## src/rtl/pipe_stage_hs.sv

```systemverilog
// rtl/pipe_stage_hs.sv - parametrised valid/ready pipeline stage register with skid, flush and stall counter
//
// Purpose:
//   Generic stage register for the processor pipe (D->E, E->M, M->W). It carries WIDTH
//   payload bits from one stage to the next behind a valid/ready handshake. An optional
//   two-entry skid buffer makes in_ready a pure register output. A synchronous flush kills
//   every held beat. A saturating counter records the cycles in which downstream back-pressure
//   held a valid beat.
//
// Parameters:
//   WIDTH      payload width in bits
//   KILL_MASK  payload bits forced to 0 on out_data_o while out_valid_o=0
//   SKID       1: main+skid entries, in_ready_o registered; 0: main only, in_ready_o combinational
//   CNT_W      stall counter width
//
// Ports:
//   clk_i        in   rising-edge clock
//   rst_i        in   asynchronous reset, active-high
//   in_valid_i   in   upstream beat present
//   in_ready_o   out  stage can accept a beat this cycle
//   in_data_i    in   upstream payload
//   flush_i      in   synchronous kill of all held beats
//   out_valid_o  out  beat present on out_data_o
//   out_ready_i  in   downstream accepts the beat this cycle
//   out_data_o   out  payload, KILL_MASK bits zeroed while out_valid_o=0
//   stall_cnt_o  out  saturating count of cycles with out_valid_o=1 and out_ready_i=0

module pipe_stage_hs #(
  parameter int unsigned       WIDTH     = 12,
  parameter logic [WIDTH-1:0]  KILL_MASK = {WIDTH{1'b1}},
  parameter int unsigned       SKID      = 1,
  parameter int unsigned       CNT_W     = 16
) (
  input  logic             clk_i,
  input  logic             rst_i,
  input  logic             in_valid_i,
  output logic             in_ready_o,
  input  logic [WIDTH-1:0] in_data_i,
  input  logic             flush_i,
  output logic             out_valid_o,
  input  logic             out_ready_i,
  output logic [WIDTH-1:0] out_data_o,
  output logic [CNT_W-1:0] stall_cnt_o
);

  // Occupancy states. FULL is only reachable when the skid entry exists.
  localparam logic [1:0] ST_EMPTY = 2'd0;
  localparam logic [1:0] ST_BUSY  = 2'd1;
  localparam logic [1:0] ST_FULL  = 2'd2;

  localparam logic [CNT_W-1:0] CNT_ONE = {{(CNT_W-1){1'b0}}, 1'b1};
  localparam logic [CNT_W-1:0] CNT_MAX = {CNT_W{1'b1}};

  logic [1:0]       state_q, state_d;
  logic [WIDTH-1:0] main_q, main_d;
  logic [WIDTH-1:0] skid_q, skid_d;
  logic [CNT_W-1:0] stall_cnt_q, stall_cnt_d;

  logic accept;
  logic emit;

  // The main entry always holds the oldest beat, so the output is taken straight from it.
  assign out_valid_o = (state_q != ST_EMPTY);

  // While no beat is presented, the kill mask hides stale control bits such as write enables,
  // so downstream logic never sees them even if it ignores out_valid_o.
  assign out_data_o = out_valid_o ? main_q : (main_q & ~KILL_MASK);

  generate
    if (SKID != 0) begin : g_skid
      // Decoded from the state register only, which breaks the ready path to downstream.
      assign in_ready_o = (state_q != ST_FULL);
    end else begin : g_noskid
      // A single entry may be refilled in the same cycle it drains.
      assign in_ready_o = !out_valid_o || out_ready_i;
    end
  endgenerate

  assign accept = in_valid_i && in_ready_o;
  assign emit   = out_valid_o && out_ready_i;

  always_comb begin
    state_d = state_q;
    main_d  = main_q;
    skid_d  = skid_q;

    if (flush_i) begin
      // Flush outranks any handshake: a beat offered this cycle is dropped, and the
      // killed beat keeps only its non-masked bits so the bubble carries no side effects.
      state_d = ST_EMPTY;
      main_d  = main_q & ~KILL_MASK;
      skid_d  = '0;
    end else if (SKID != 0) begin
      case (state_q)
        ST_EMPTY: begin
          if (accept) begin
            state_d = ST_BUSY;
            main_d  = in_data_i;
          end
        end
        ST_BUSY: begin
          if (accept && emit) begin
            main_d = in_data_i;
          end else if (accept) begin
            // Downstream stalled after in_ready was already promised: park the beat.
            state_d = ST_FULL;
            skid_d  = in_data_i;
          end else if (emit) begin
            state_d = ST_EMPTY;
          end
        end
        ST_FULL: begin
          if (emit) begin
            state_d = ST_BUSY;
            main_d  = skid_q;
          end
        end
        default: begin
          state_d = ST_EMPTY;
        end
      endcase
    end else begin
      if (accept) begin
        state_d = ST_BUSY;
        main_d  = in_data_i;
      end else if (emit) begin
        state_d = ST_EMPTY;
      end
    end
  end

  // A flushed beat is not a stall: the hazard unit killed it rather than downstream refusing it.
  always_comb begin
    stall_cnt_d = stall_cnt_q;
    if (out_valid_o && !out_ready_i && !flush_i && (stall_cnt_q != CNT_MAX)) begin
      stall_cnt_d = stall_cnt_q + CNT_ONE;
    end
  end

  assign stall_cnt_o = stall_cnt_q;

  always_ff @(posedge clk_i or posedge rst_i) begin
    if (rst_i) begin
      state_q     <= ST_EMPTY;
      main_q      <= '0;
      skid_q      <= '0;
      stall_cnt_q <= '0;
    end else begin
      state_q     <= state_d;
      main_q      <= main_d;
      skid_q      <= skid_d;
      stall_cnt_q <= stall_cnt_d;
    end
  end

endmodule

```

## config.mk

```make
export PLATFORM = ihp-sg13g2
export DESIGN_NAME = pipe_stage_hs
export DESIGN_NICKNAME = d
export VERILOG_FILES = /design/src/rtl/pipe_stage_hs.sv
export SDC_FILE = /design/constraint.sdc
export NUM_CORES = 1
export LEC_CHECK = 0
export ABC_AREA = 1
export ABC_CLOCK_PERIOD_IN_PS = 2100
export BUFFER_PORTS_ARGS = -buffer_cell sg13g2_buf_2
export CAP_MARGIN = 15
export CORE_ASPECT_RATIO = 1.2
export CORE_UTILIZATION = 30
export DETAILED_ROUTE_END_ITERATION = 8
export PLACE_DENSITY_LB_ADDON = 0.25
export SYNTH_ARGS = -nofsm -noshare
export SYNTH_HDL_FRONTEND = slang
export SYNTH_SLANG_ARGS = --single-unit
```

## constraint.sdc

```tcl
create_clock -name clk_i -period 2.1 [get_ports clk_i]
set_clock_uncertainty 0.05 [all_clocks]
set_input_delay 0.315 -clock clk_i [delete_from_list [all_inputs] [get_ports clk_i]]
set_output_delay 0.315 -clock clk_i [all_outputs]
set_load 0.005 [all_outputs]
```

# Word level (Yosys, flattened, before mapping)
# Index checks and enable logic that the tools add are counted.
# totals
input_bits	17
wordCells	47
output_inout_bits	30
ramBits	0
mem_bits_ro	0
latch_bits	0
mem_count	0
ff_bits	42
# op_classes
add_sub_neg	1
order_cmp	0
bitwise_logic	0
n_reduce_logical	16
n_mul	0
shift	0
n_div	0
eq_ne	10
mux	16
# ops
op	count
$mux W12	8
$pmux W12 S3	1
$add A16 B1 Y16 const B	1
$ne A16 B16 Y1 const B	1
$mux W2	6
$ne A3 B3 Y1 const B	4
$reduce_and A4 Y1	2
$logic_and A1 B1 Y1	6
$pmux W2 S3	1
$reduce_bool A2 Y1	3
$ne A2 B2 Y1 const B	2
$ne A4 B4 Y1 const B	1
$reduce_bool A4 Y1	1
$reduce_and A3 Y1	1
$eq A2 B1 Y1 const B	1
$eq A2 B2 Y1 const B	1
$logic_not A1 Y1	2
$logic_not A2 Y1	1

# Logic depth before layout (Yosys ltp)
# Gate-level depths: netlist of run 1.
# depth
word_depth	7
depth_mapped	11
depth_no_buf	10

# Worst setup path after synthesis of run 1
# OpenSTA, ideal clock, no wires.
# synth_timing
path_type	reg2reg
start	reg stall_cnt_q[0], in the netlist stall_cnt_o[0]
end	reg stall_cnt_q[9], in the netlist stall_cnt_o[9]
stages_incl_launch_ff	11
slack_ns	0.406
t_required_ns	1.930
setup_time_ns	0.120
synth_period_minus_slack_ns	1.694
n_path_buf	1
t_arrival_ns	1.525
cell_sequence	dfrbpq_1 nand2_2 nor3_2 nand4_1 nor3_2 nand4_1 nor3_2 nand3_1 buf_4 nand3_1 nand2_1
# synth_via
elab_chain_len	2
elab_cells_between_ends	3
classes_between	1 x add/sub; 1 x eq/ne; 1 x reduce/logical
# synth_rtl
item	line_no	rtl
from (decl)	57	logic [CNT_W-1:0] stall_cnt_q, stall_cnt_d;
from (signal assigned)	152	stall_cnt_q <= stall_cnt_d;
branches (longest 2 deep; another with $add A16 B1 Y16)	--	
# Parallel ways; which one is timed is not known.
# A chain may end at the register's enable or synchronous reset.

# Worst setup path after layout of run 1
# layout_timing
start	reg stall_cnt_q[0], in the netlist stall_cnt_o[0]
end	reg stall_cnt_q[13], in the netlist stall_cnt_o[13]
# Same word-level chain as after synthesis.

==> results of run 1 <==
-- worst reg2reg max path, stage by stage, from the launching register on --
cell and delay, ns:
dfrbpq_1 0.25, nand2_2 0.10, nor3_2 0.16, nand4_1 0.22
nor3_2 0.12, nand4_1 0.21, nor2_1 0.13, nand3_1 0.14
nand2_2 0.08, buf_1 0.12, nand3_1 0.08, nand2_1 0.04
-- logic make-up after synthesis --
kind of cell | share of synthesized area
simple gates | 0.235
compound gates | 0.132
buf+inv | 0.0842
flops | 0.516
xor+xnor | 0.0328
-- layout make-up --
class / instances / area [sq um] / share of cell area
clock buffer: 9 / 131 / 0.0279
clock inverter: 6 / 32.7 / 0.00698
inverter: 39 / 216 / 0.0461
multi-input combinational: 180 / 1590 / 0.340
sequential: 42 / 2060 / 0.440
timing repair buffer: 77 / 651 / 0.139
-- synth_stat cells (all sizes together) --
cell / n / area, sq um
dfrbpq: 42 / 2060
o21ai: 42 / 381
nand4: 2 / 21.8
nor2: 21 / 152
nor2b: 5 / 45.4
nor3: 3 / 49.0
nand2: 46 / 341
nand3: 34 / 308
a21oi: 16 / 145
xnor2: 6 / 87.1
inv: 39 / 216
nand2b: 2 / 18.1
xor2: 3 / 43.5
buf: 12 / 120
-- flip-flops by register name, summed over array words and instances (netlist names) --
register     count
main_q          12
skid_q          12
stall_cnt_o     16
state_q          2
-- path summary, 6_finish.rpt --
check                                           startpoint                           to  slack, ns  cells past startpoint
worst max-delay path            stall_cnt_o[0]$_DFFE_PP0P_  stall_cnt_o[13]$_DFFE_PP0P_       0.27                     11
worst min-delay path                         in_data_i[10]       skid_q[10]$_DFFE_PP0P_       0.20                      3
worst max register to register  stall_cnt_o[0]$_DFFE_PP0P_  stall_cnt_o[13]$_DFFE_PP0P_       0.27                     11
worst min register to register      main_q[10]$_DFFE_PP0P_       main_q[10]$_DFFE_PP0P_       0.25                      2
max in group asynchronous                            rst_i        skid_q[0]$_DFFE_PP0P_       1.20                      4
min in group asynchronous                            rst_i   stall_cnt_o[4]$_DFFE_PP0P_       0.32                      2
-- through the flow --
stage                     hold WS [ns]  instance area, sq um   util  instances
after global placement           0.240                  4500  0.345        336
after detailed placement         0.245                  4500  0.345        336
after global routing             0.185                  4680  0.359        353
after CTS                        0.190                  4670  0.358        351
final                            0.204                  4680  0.359        353
after floorplan                  0.229                  3990      -        273
-- layer usage --
| metal | up-vias | wire length, um | track usage |
|---|---|---|---|
| Metal4 | 0 | 22 | 0 |
| Metal1 | 1075 | - | - |
| Metal2 | 833 | 4140 | 0.124 |
| Metal3 | 8 | 3520 | 0.0804 |
| Metal5 | - | 0 | 0 |
-- power by group through the flow --
stage                     clock network, mW  registers [mW]  logic, mW
after global placement                    0            1.22      0.236
final                                 0.358            1.20      0.229
after detailed placement                  0            1.22      0.235
after CTS                             0.382            1.20      0.237
after floorplan                           0            1.21      0.137
after global routing                  0.423            1.21      0.265
-- placed cells by master, fill, tap and decap left out --
master     n
nand2_2    2
buf_2     47
nand3_1   34
nand4_1    2
xor2_1     3
nand2b_1   2
nor2b_1    5
nand2_1   44
a21oi_1   16
buf_1     29
dfrbpq_1  42
nor3_2     3
inv_1     43
nor2_1    21
buf_4     10
xnor2_1    6
inv_2      2
o21ai_1   42
==> metrics.yaml, run 1 <==
run_status:
  outcome: "finished clean"
route:
  route.detailed.drc: 0
  via_per_inst: 5.43
  via_count: 1916
  routed_wl_um: 7690
  drt-initial-drc-count: 97
  final_antenna_net_count: 0
  drtPass1Iterations: 4
  avgRoutedWirePerCell_um: 21.8
run:
  cap_violations: 0
clock_tree:
  clk_latency_ns: 0.23
  clk_path_buf_depth: 2
  tritoncts: "done"
  cts_setup_buffers: 0
  cts_resized: 0
  path_clk_slew_ns: 0.05
  cts_buffers: 9
  root_buffer: "buf_4"
  clock-sinks: 42
  htreeDepth: 3
  postCtsHoldBufs: 0
floorplanning:
  taps: 0
  fp.coreArea_sq_um: 13100
  die_w_um: 140
  fp.dieArea_sq_um: 22600
  row_count: 33
  die_height_um: 161
  io_pins: 47
  initial_core_util: 0.305
worst_setup_path:
  path_class: "flip-flop to flip-flop"
  slowest_delay_ns: 0.25
  path_buf_inv: 1
  end_kind: "flip-flop"
  critPathSlowestCell: "dfrbpq_1"
  crit_fanout: 5
  required_ns: 2.16
  critical-path-top-delay-family: "simple AND/OR/NAND/NOR gates"
  arrival_ns: 1.90
  cp-start-kind: "flip-flop"
  crit_chain: "nand2_2, nor3_2, nand4_1, nor3_2, nand4_1, nor2_1, nand3_1, nand2_2, buf_1, nand3_1, nand2_1"
yosys:
  postSynthCellCount: 273
  seq_area_frac_synth: 0.516
  synth_nets: 290
  ys_ff_latch: 42
  synth.distinct_cells: 19
  synth_area_per_cell_sq_um: 14.6
  synth_warnings: 1
  synth_area_sq_um: 3990
final_layout:
  drive_gt1_frac: 0.181
  syn_to_final_growth_pct: 17.4
  fin_nets: 366
  n_fill_cell: 887
  diodes: 0
global_route:
  grt.total_usage: 0.0500
  grt_pass1_wl_um: 12300
  grt-ovfl-total: 0
  grt_pass1_vias: 2026
  antenna_found_initial: 0
  grt_max_degree: 9
timing:
  max_freq_ghz: 0.545
  hold_viol_final: 0
  relSlewSlack: 0.879
  setup_viol: 0
  min_period_ns: 1.83
  rsz0062_at_grt: "no"
  tns_ns: 0
  worstMarginPinSlew_ns: 0.303
  fin_crit_sh: 0.873
  fanout_violations: 0
  worst_slack_ns: 0.266
  drv_slew: 0
power:
  switchingPower_mw: 0.356
  ir_worst_vdd_v: 0.00336
  total_power_mw: 1.79
  combPwrFrac: 0.128
  p_per_area_nw_per_um2: 383
  p_leak_nw: 533
  swShare: 0.198
  cellInternalPower_mw: 1.44
  seqPwrFrac: 0.672
  p_clk_frac: 0.200
placement:
  dp_slack_ns: 0.249
  portBuffers: 46
  gp_congestion: 0.476
  hpwl_um: 6020
hold_path:
  min-delay-path-class: "input port to flip-flop"
Note: power is estimated with default switching activity, not from simulation.
==> run 2: changes to the inputs <==
- ABC_CLOCK_PERIOD_IN_PS: 2100 -> 1500
- clock period: 2.1 -> 1.5 ns (I/O delays scaled with it)
==> metrics.yaml, run 2 (synthesis gave the netlist of run 1 again) <==
timing:
  holdWs_ns: 0.109  # -0.0949 ns
  tns_ns: 0  # unchanged
  rsz0062_at_grt: "yes"
  hold_viol_final: 0  # unchanged
  drv_slew: 0  # unchanged
  fanout_violations: 0  # unchanged
  max_freq_ghz: 0.668  # +22%
  setup_viol: 0  # unchanged
  fin_crit_sh: 0.999  # +0.125
  relSlewSlack: 0.898  # +0.0191
  worst_slack_ns: 0.00203  # -0.264 ns
  min_period_ns: 1.50  # -0.336 ns
  worstMarginPinSlew_ns: 0.255  # -0.0479 ns
final_layout:
  syn_to_final_growth_pct: 22.3
  n_fill_cell: 896  # +1.0%
  diodes: 0  # unchanged
  drive_gt1_frac: 0.187  # +0.00536
  most-common-layout-cells: "buf_1, buf_2, nand2_1"
  layout_commonest_cell: "buf_1"
  fin_nets: 388  # +6.0%
  largest_reg_flops: 16  # unchanged
placement:
  hpwl_um: 6170  # +2.4%
  portBuffers: 46  # unchanged
  gp_congestion: 0.479  # +0.76%
  dp_slack_ns: -0.0144  # -0.263 ns
clock_tree:
  clk_path_buf_depth: 2  # unchanged
  htreeDepth: 3  # unchanged
  postCtsHoldBufs: 0  # unchanged
  cts_buffers: 9  # unchanged
  clk_latency_ns: 0.23  # about the same
  tritoncts: "done"
  path_clk_slew_ns: 0.04  # about the same
  root_buffer: "buf_4"
  clock-sinks: 42  # unchanged
power:
  seqPwrFrac: 0.656  # -0.016
  p_per_area_nw_per_um2: 523  # +37%
  p_clk_frac: 0.194  # -0.006
  switchingPower_mw: 0.506  # +42%
  combPwrFrac: 0.150  # +0.022
  cellInternalPower_mw: 2.05  # +42%
  p_leak_nw: 522  # -2.0%
  ir_worst_vdd_v: 0.00644  # +92%
  swShare: 0.198  # about the same
route:
  drt-initial-drc-count: 137  # +41%
  via_count: 1967  # +2.7%
  final_antenna_net_count: 0  # unchanged
  routed_wl_um: 7750  # +0.81%
  avgRoutedWirePerCell_um: 20.7  # -5.1%
  drtPass1Iterations: 4  # unchanged
  via_per_inst: 5.25  # -3.4%
  route.detailed.drc: 0  # unchanged
global_route:
  grt_max_degree: 9  # unchanged
  grt.total_usage: 0.0495  # -0.000402
  grt_pass1_wl_um: 12400  # +0.75%
  grt-ovfl-total: 0  # unchanged
  antenna_found_initial: 0  # unchanged
  grt_pass1_vias: 2070  # +2.2%
worst_setup_path:
  crit_fanout: 8  # +3
  arrival_ns: 1.56  # -0.34 ns
  timing.rr.end: "stall_cnt_o[3]$_DFFE_PP0P_"
  end_kind: "flip-flop"
  crit_chain: "inv_1, nor3_2, nand4_1, nor3_2, nand4_1, buf_1, nor3_2, nand3_1, buf_4, nand3_1, nand2_1"
  rr_startpoint: "stall_cnt_o[3]$_DFFE_PP0P_"
  critical-path-top-delay-family: "simple AND/OR/NAND/NOR gates"
  cp-start-kind: "flip-flop"
  path_class: "flip-flop to flip-flop"
  crit_top_cell: "nor3_2"
  critPathSlowestCell: "dfrbpq_1"
  path_buf_inv: 3  # +2
  required_ns: 1.57  # -0.59 ns
  reg2regPathDepth: 11  # unchanged
  slowest_delay_ns: 0.19  # -0.06 ns
  reg2reg_slack_ns: 0.002  # -0.26 ns
hold_path:
  min_delay_path_depth: 3  # unchanged
  min_to: "skid_q[3]$_DFFE_PP0P_"
  min-delay-path-class: "input port to flip-flop"
  hp-start: "in_data_i[3]"
floorplanning:
  taps: 0  # unchanged
  die_height_um: 161  # unchanged
  io_pins: 47  # unchanged
  fp.dieArea_sq_um: 22600  # unchanged
  die_w_um: 140  # unchanged
  row_count: 33  # unchanged
  fp.coreArea_sq_um: 13100  # unchanged
  initial_core_util: 0.305  # unchanged
run:
  cap_violations: 0  # unchanged
run_status:
  outcome: "finished clean"
[run 2: power by group through the flow]
stage	registers (mW)	logic [mW]	clock network, mW
6_report	1.67	0.382	0.496
3_3_place_gp	1.69	0.372	0
3_5_place_dp	1.69	0.374	0
5_1_grt	1.68	0.438	0.562
4_1_cts	1.67	0.385	0.519
2_1_floorplan	1.71	0.192	0
[run 2: worst reg2reg max path, stage delays in order, from the launching register on]
cell      delay (ns)
dfrbpq_1        0.19
inv_1           0.05
nor3_2          0.10
nand4_1         0.15
nor3_2          0.12
nand4_1         0.16
buf_1           0.11
nor3_2          0.08
nand3_1         0.14
buf_4           0.14
nand3_1         0.04
nand2_1         0.05
[run 2: per-stage QoR]
| stage | area, sq um | utilization | power, mW | cells |
|---|---|---|---|---|
| after floorplan | 3990 | - | 1.90 | 273 |
| after global placement | 4640 | 0.355 | 2.06 | 352 |
| after detailed placement | 4640 | 0.355 | 2.07 | 352 |
| after CTS | 4830 | 0.370 | 2.58 | 371 |
| after global routing | 4880 | 0.374 | 2.68 | 375 |
| final | 4880 | 0.374 | 2.55 | 375 |
[run 2: worst max-delay path by stage]
stage | startpoint | endpoint | slack (ns) | depth (start not counted)
global placement | stall_cnt_o[1]$_DFFE_PP0P_ | stall_cnt_o[5]$_DFFE_PP0P_ | 0.05 | 11
detailed placement | stall_cnt_o[3]$_DFFE_PP0P_ | stall_cnt_o[0]$_DFFE_PP0P_ | -0.01 | 11
global route | stall_cnt_o[3]$_DFFE_PP0P_ | stall_cnt_o[5]$_DFFE_PP0P_ | -0.18 | 11
floorplan | stall_cnt_o[0]$_DFFE_PP0P_ | stall_cnt_o[9]$_DFFE_PP0P_ | -0.16 | 10
finish | stall_cnt_o[3]$_DFFE_PP0P_ | stall_cnt_o[3]$_DFFE_PP0P_ | 0.002 | 11
CTS | stall_cnt_o[1]$_DFFE_PP0P_ | stall_cnt_o[7]$_DFFE_PP0P_ | -0.02 | 11
[run 2: what timing repair did]
item | CTS | global route
pin swaps | 1 | 8
resized for setup | 1 | 2
setup buffers | 4 | 4
gates cloned | 0 | 0
endpoints found under the setup margin | 14 | 16
[run 2: final cells by class]
| cell class | count | area, sq um | share of cell area |
|---|---|---|---|
| inverters | 39 | 216 | 0.0443 |
| flip-flops and latches | 42 | 2060 | 0.423 |
| repair buffers | 99 | 835 | 0.171 |
| multi-input cells | 180 | 1600 | 0.328 |
| clock buffers | 9 | 131 | 0.0268 |
| clock inverters | 6 | 32.7 | 0.00670 |
[run 2: layer usage]
metal	GRT usage	wire length (um)	vias up
Metal5	0	0	-
Metal4	0	78	0
Metal3	0.0764	3470	21
Metal2	0.128	4200	826
Metal1	-	-	1120
==> run 3: changes to the inputs <==
- CORE_UTILIZATION: 30 -> 23
- RECOVER_POWER: default -> 50
==> metrics.yaml, run 3 (synthesis gave the netlist of run 1 again) <==
run_status:
  outcome: "finished with violations"
  violations: "setup timing"
global_route:
  antenna_found_initial: 0  # unchanged
  grt_pass1_vias: 2163  # +4.5%
  grt_max_degree: 9  # unchanged
  grt.total_usage: 0.0450  # -0.00455
  grt-ovfl-total: 0  # unchanged
  grt_pass1_wl_um: 14000  # +13%
route:
  drt-initial-drc-count: 103  # -25%
  routed_wl_um: 8490  # +9.6%
  via_per_inst: 5.33  # +1.6%
  metal4_wirelength_um: 108  # +38%
  route.detailed.drc: 0  # unchanged
  wl_metal3_um: 3700  # +6.8%
  wl_metal2_um: 4680  # +11%
  final_antenna_net_count: 0  # unchanged
  via_count: 2035  # +3.5%
  drtPass1Iterations: 4  # unchanged
  avgRoutedWirePerCell_um: 22.2  # +7.6%
worst_setup_path:
  critPathSlowestCell: "dfrbpq_2"
  end_kind: "flip-flop"
  arrival_ns: 1.52  # -0.04 ns
  slowest_delay_ns: 0.19  # about the same
  path_class: "flip-flop to flip-flop"
  crit_fanout: 4  # -4
  cp-start-kind: "flip-flop"
  required_ns: 1.51  # -0.06 ns
  crit_chain: "nand2_2, nor3_2, nand4_1, nor3_2, nand4_1, buf_1, nor2_2, nand3_1, nand2_2, buf_1, nand3_1, nand2_1"
  path_buf_inv: 2  # -1
  critical-path-top-delay-family: "simple AND/OR/NAND/NOR gates"
final_layout:
  largest_reg_flops: 16  # unchanged
  final_cells: 382  # +1.9%
  final_core_utilization: 0.300  # -0.0733
  fin_nets: 395  # +1.8%
  drive_gt1_frac: 0.181  # -0.00604
  most-common-layout-cells: "buf_1, nand2_1, buf_2"
  syn_to_final_growth_pct: 25.9
  n_fill_cell: 1193  # +33%
  fin_area_sq_um: 5020  # +2.9%
  diodes: 0  # unchanged
  layout_commonest_cell: "buf_1"
clock_tree:
  clk_latency_ns: 0.17  # -0.06 ns
  tritoncts: "done"
  clk_path_buf_depth: 2  # unchanged
  postCtsHoldBufs: 0  # unchanged
  clock-sinks: 42  # unchanged
  path_clk_slew_ns: 0.03  # about the same
  root_buffer: "buf_8"
  htreeDepth: 3  # unchanged
  cts_buffers: 9  # unchanged
timing:
  fin_crit_sh: 1.01  # +0.0136
  setup_viol: 9  # +9
  holdWs_ns: 0.174  # +0.0652 ns
  relSlewSlack: 0.885  # -0.0135
  rsz0062_at_grt: "yes"
  min_period_ns: 1.52  # +0.0204 ns
  fanout_violations: 0  # unchanged
  tns_ns: -0.0636  # -0.0636 ns
  worst_slack_ns: -0.0184  # -0.0204 ns
  drv_slew: 0  # unchanged
  worstMarginPinSlew_ns: 0.289  # +0.0339 ns
  hold_viol_final: 0  # unchanged
  max_freq_ghz: 0.659  # -1.3%
placement:
  dp_slack_ns: -0.0509  # -0.0365 ns
  placed_cells: 351  # -0.28%
  portBuffers: 46  # unchanged
  post_dp_cell_area_sq_um: 4660  # +0.47%
  hpwl_um: 6550  # +6.2%
  gp_congestion: 0.462  # -3.7%
floorplanning:
  die_height_um: 179  # +11%
  io_pins: 47  # unchanged
  die_w_um: 155  # +11%
  row_count: 37  # +12%
  fp.dieArea_sq_um: 27800  # +23%
  fp.coreArea_sq_um: 16700  # +28%
  initial_core_util: 0.238  # -0.0669
  taps: 0  # unchanged
power:
  p_leak_nw: 742  # +42%
  ir_worst_vdd_v: 0.00745  # +16%
  total_power_mw: 2.84  # +11%
  p_per_area_nw_per_um2: 565  # +7.9%
run:
  cap_violations: 0  # unchanged
hold_path:
  min-delay-path-class: "input port to flip-flop"
==> run 3: cell types whose count changed in the layout (fill, tap and decap cells not counted), sizes merged <==
cell / change
buf: +7
==> run 3: layer usage <==
layer   track usage  vias up  share of wire
Metal4            0        0          0.013
Metal5            0        -              0
Metal2        0.117      881           0.55
Metal1            -     1131              -
Metal3       0.0686       23           0.44
==> run 3: worst paths after layout <==
path	start	to	slack, ns	cells after the start
max	stall_cnt_o[1]$_DFFE_PP0P_	stall_cnt_o[10]$_DFFE_PP0P_	-0.02	12
min	in_data_i[0]	skid_q[0]$_DFFE_PP0P_	0.17	3
max reg2reg	stall_cnt_o[1]$_DFFE_PP0P_	stall_cnt_o[10]$_DFFE_PP0P_	-0.02	12
min reg2reg	main_q[3]$_DFFE_PP0P_	main_q[3]$_DFFE_PP0P_	0.25	2
max in group asynchronous	rst_i	skid_q[1]$_DFFE_PP0P_	0.51	4
min in group asynchronous	rst_i	stall_cnt_o[2]$_DFFE_PP0P_	0.34	2
==> run 3: power by group <==
group	switching (mW)	internal [mW]
Sequential	0.0238	1.66
Combinational	0.224	0.166
Clock	0.311	0.453
Total	0.560	2.27
==> run 3: timing repair <==
item,in CTS,in global routing
pin swaps,6,7
setup buffers,15,4
resized for setup,3,3
setup endpoints to repair,15,16
==> run 3: final cells by class <==
class / instances / area [sq um] / area share
Timing Repair Buffer: 106 / 896 / 0.179
Multi-Input combinational cell: 180 / 1600 / 0.318
Clock inverter: 6 / 32.7 / 0.00651
Clock buffer: 9 / 212 / 0.0423
Sequential cell: 42 / 2060 / 0.411
Inverter: 39 / 218 / 0.0434
==> run 3: tightest hold or removal path, delay by kind of cell <==
kind,cells,cell delay [ns]
compound gates,1,0.04
buf+inv,1,0.06
simple gates,1,0.04
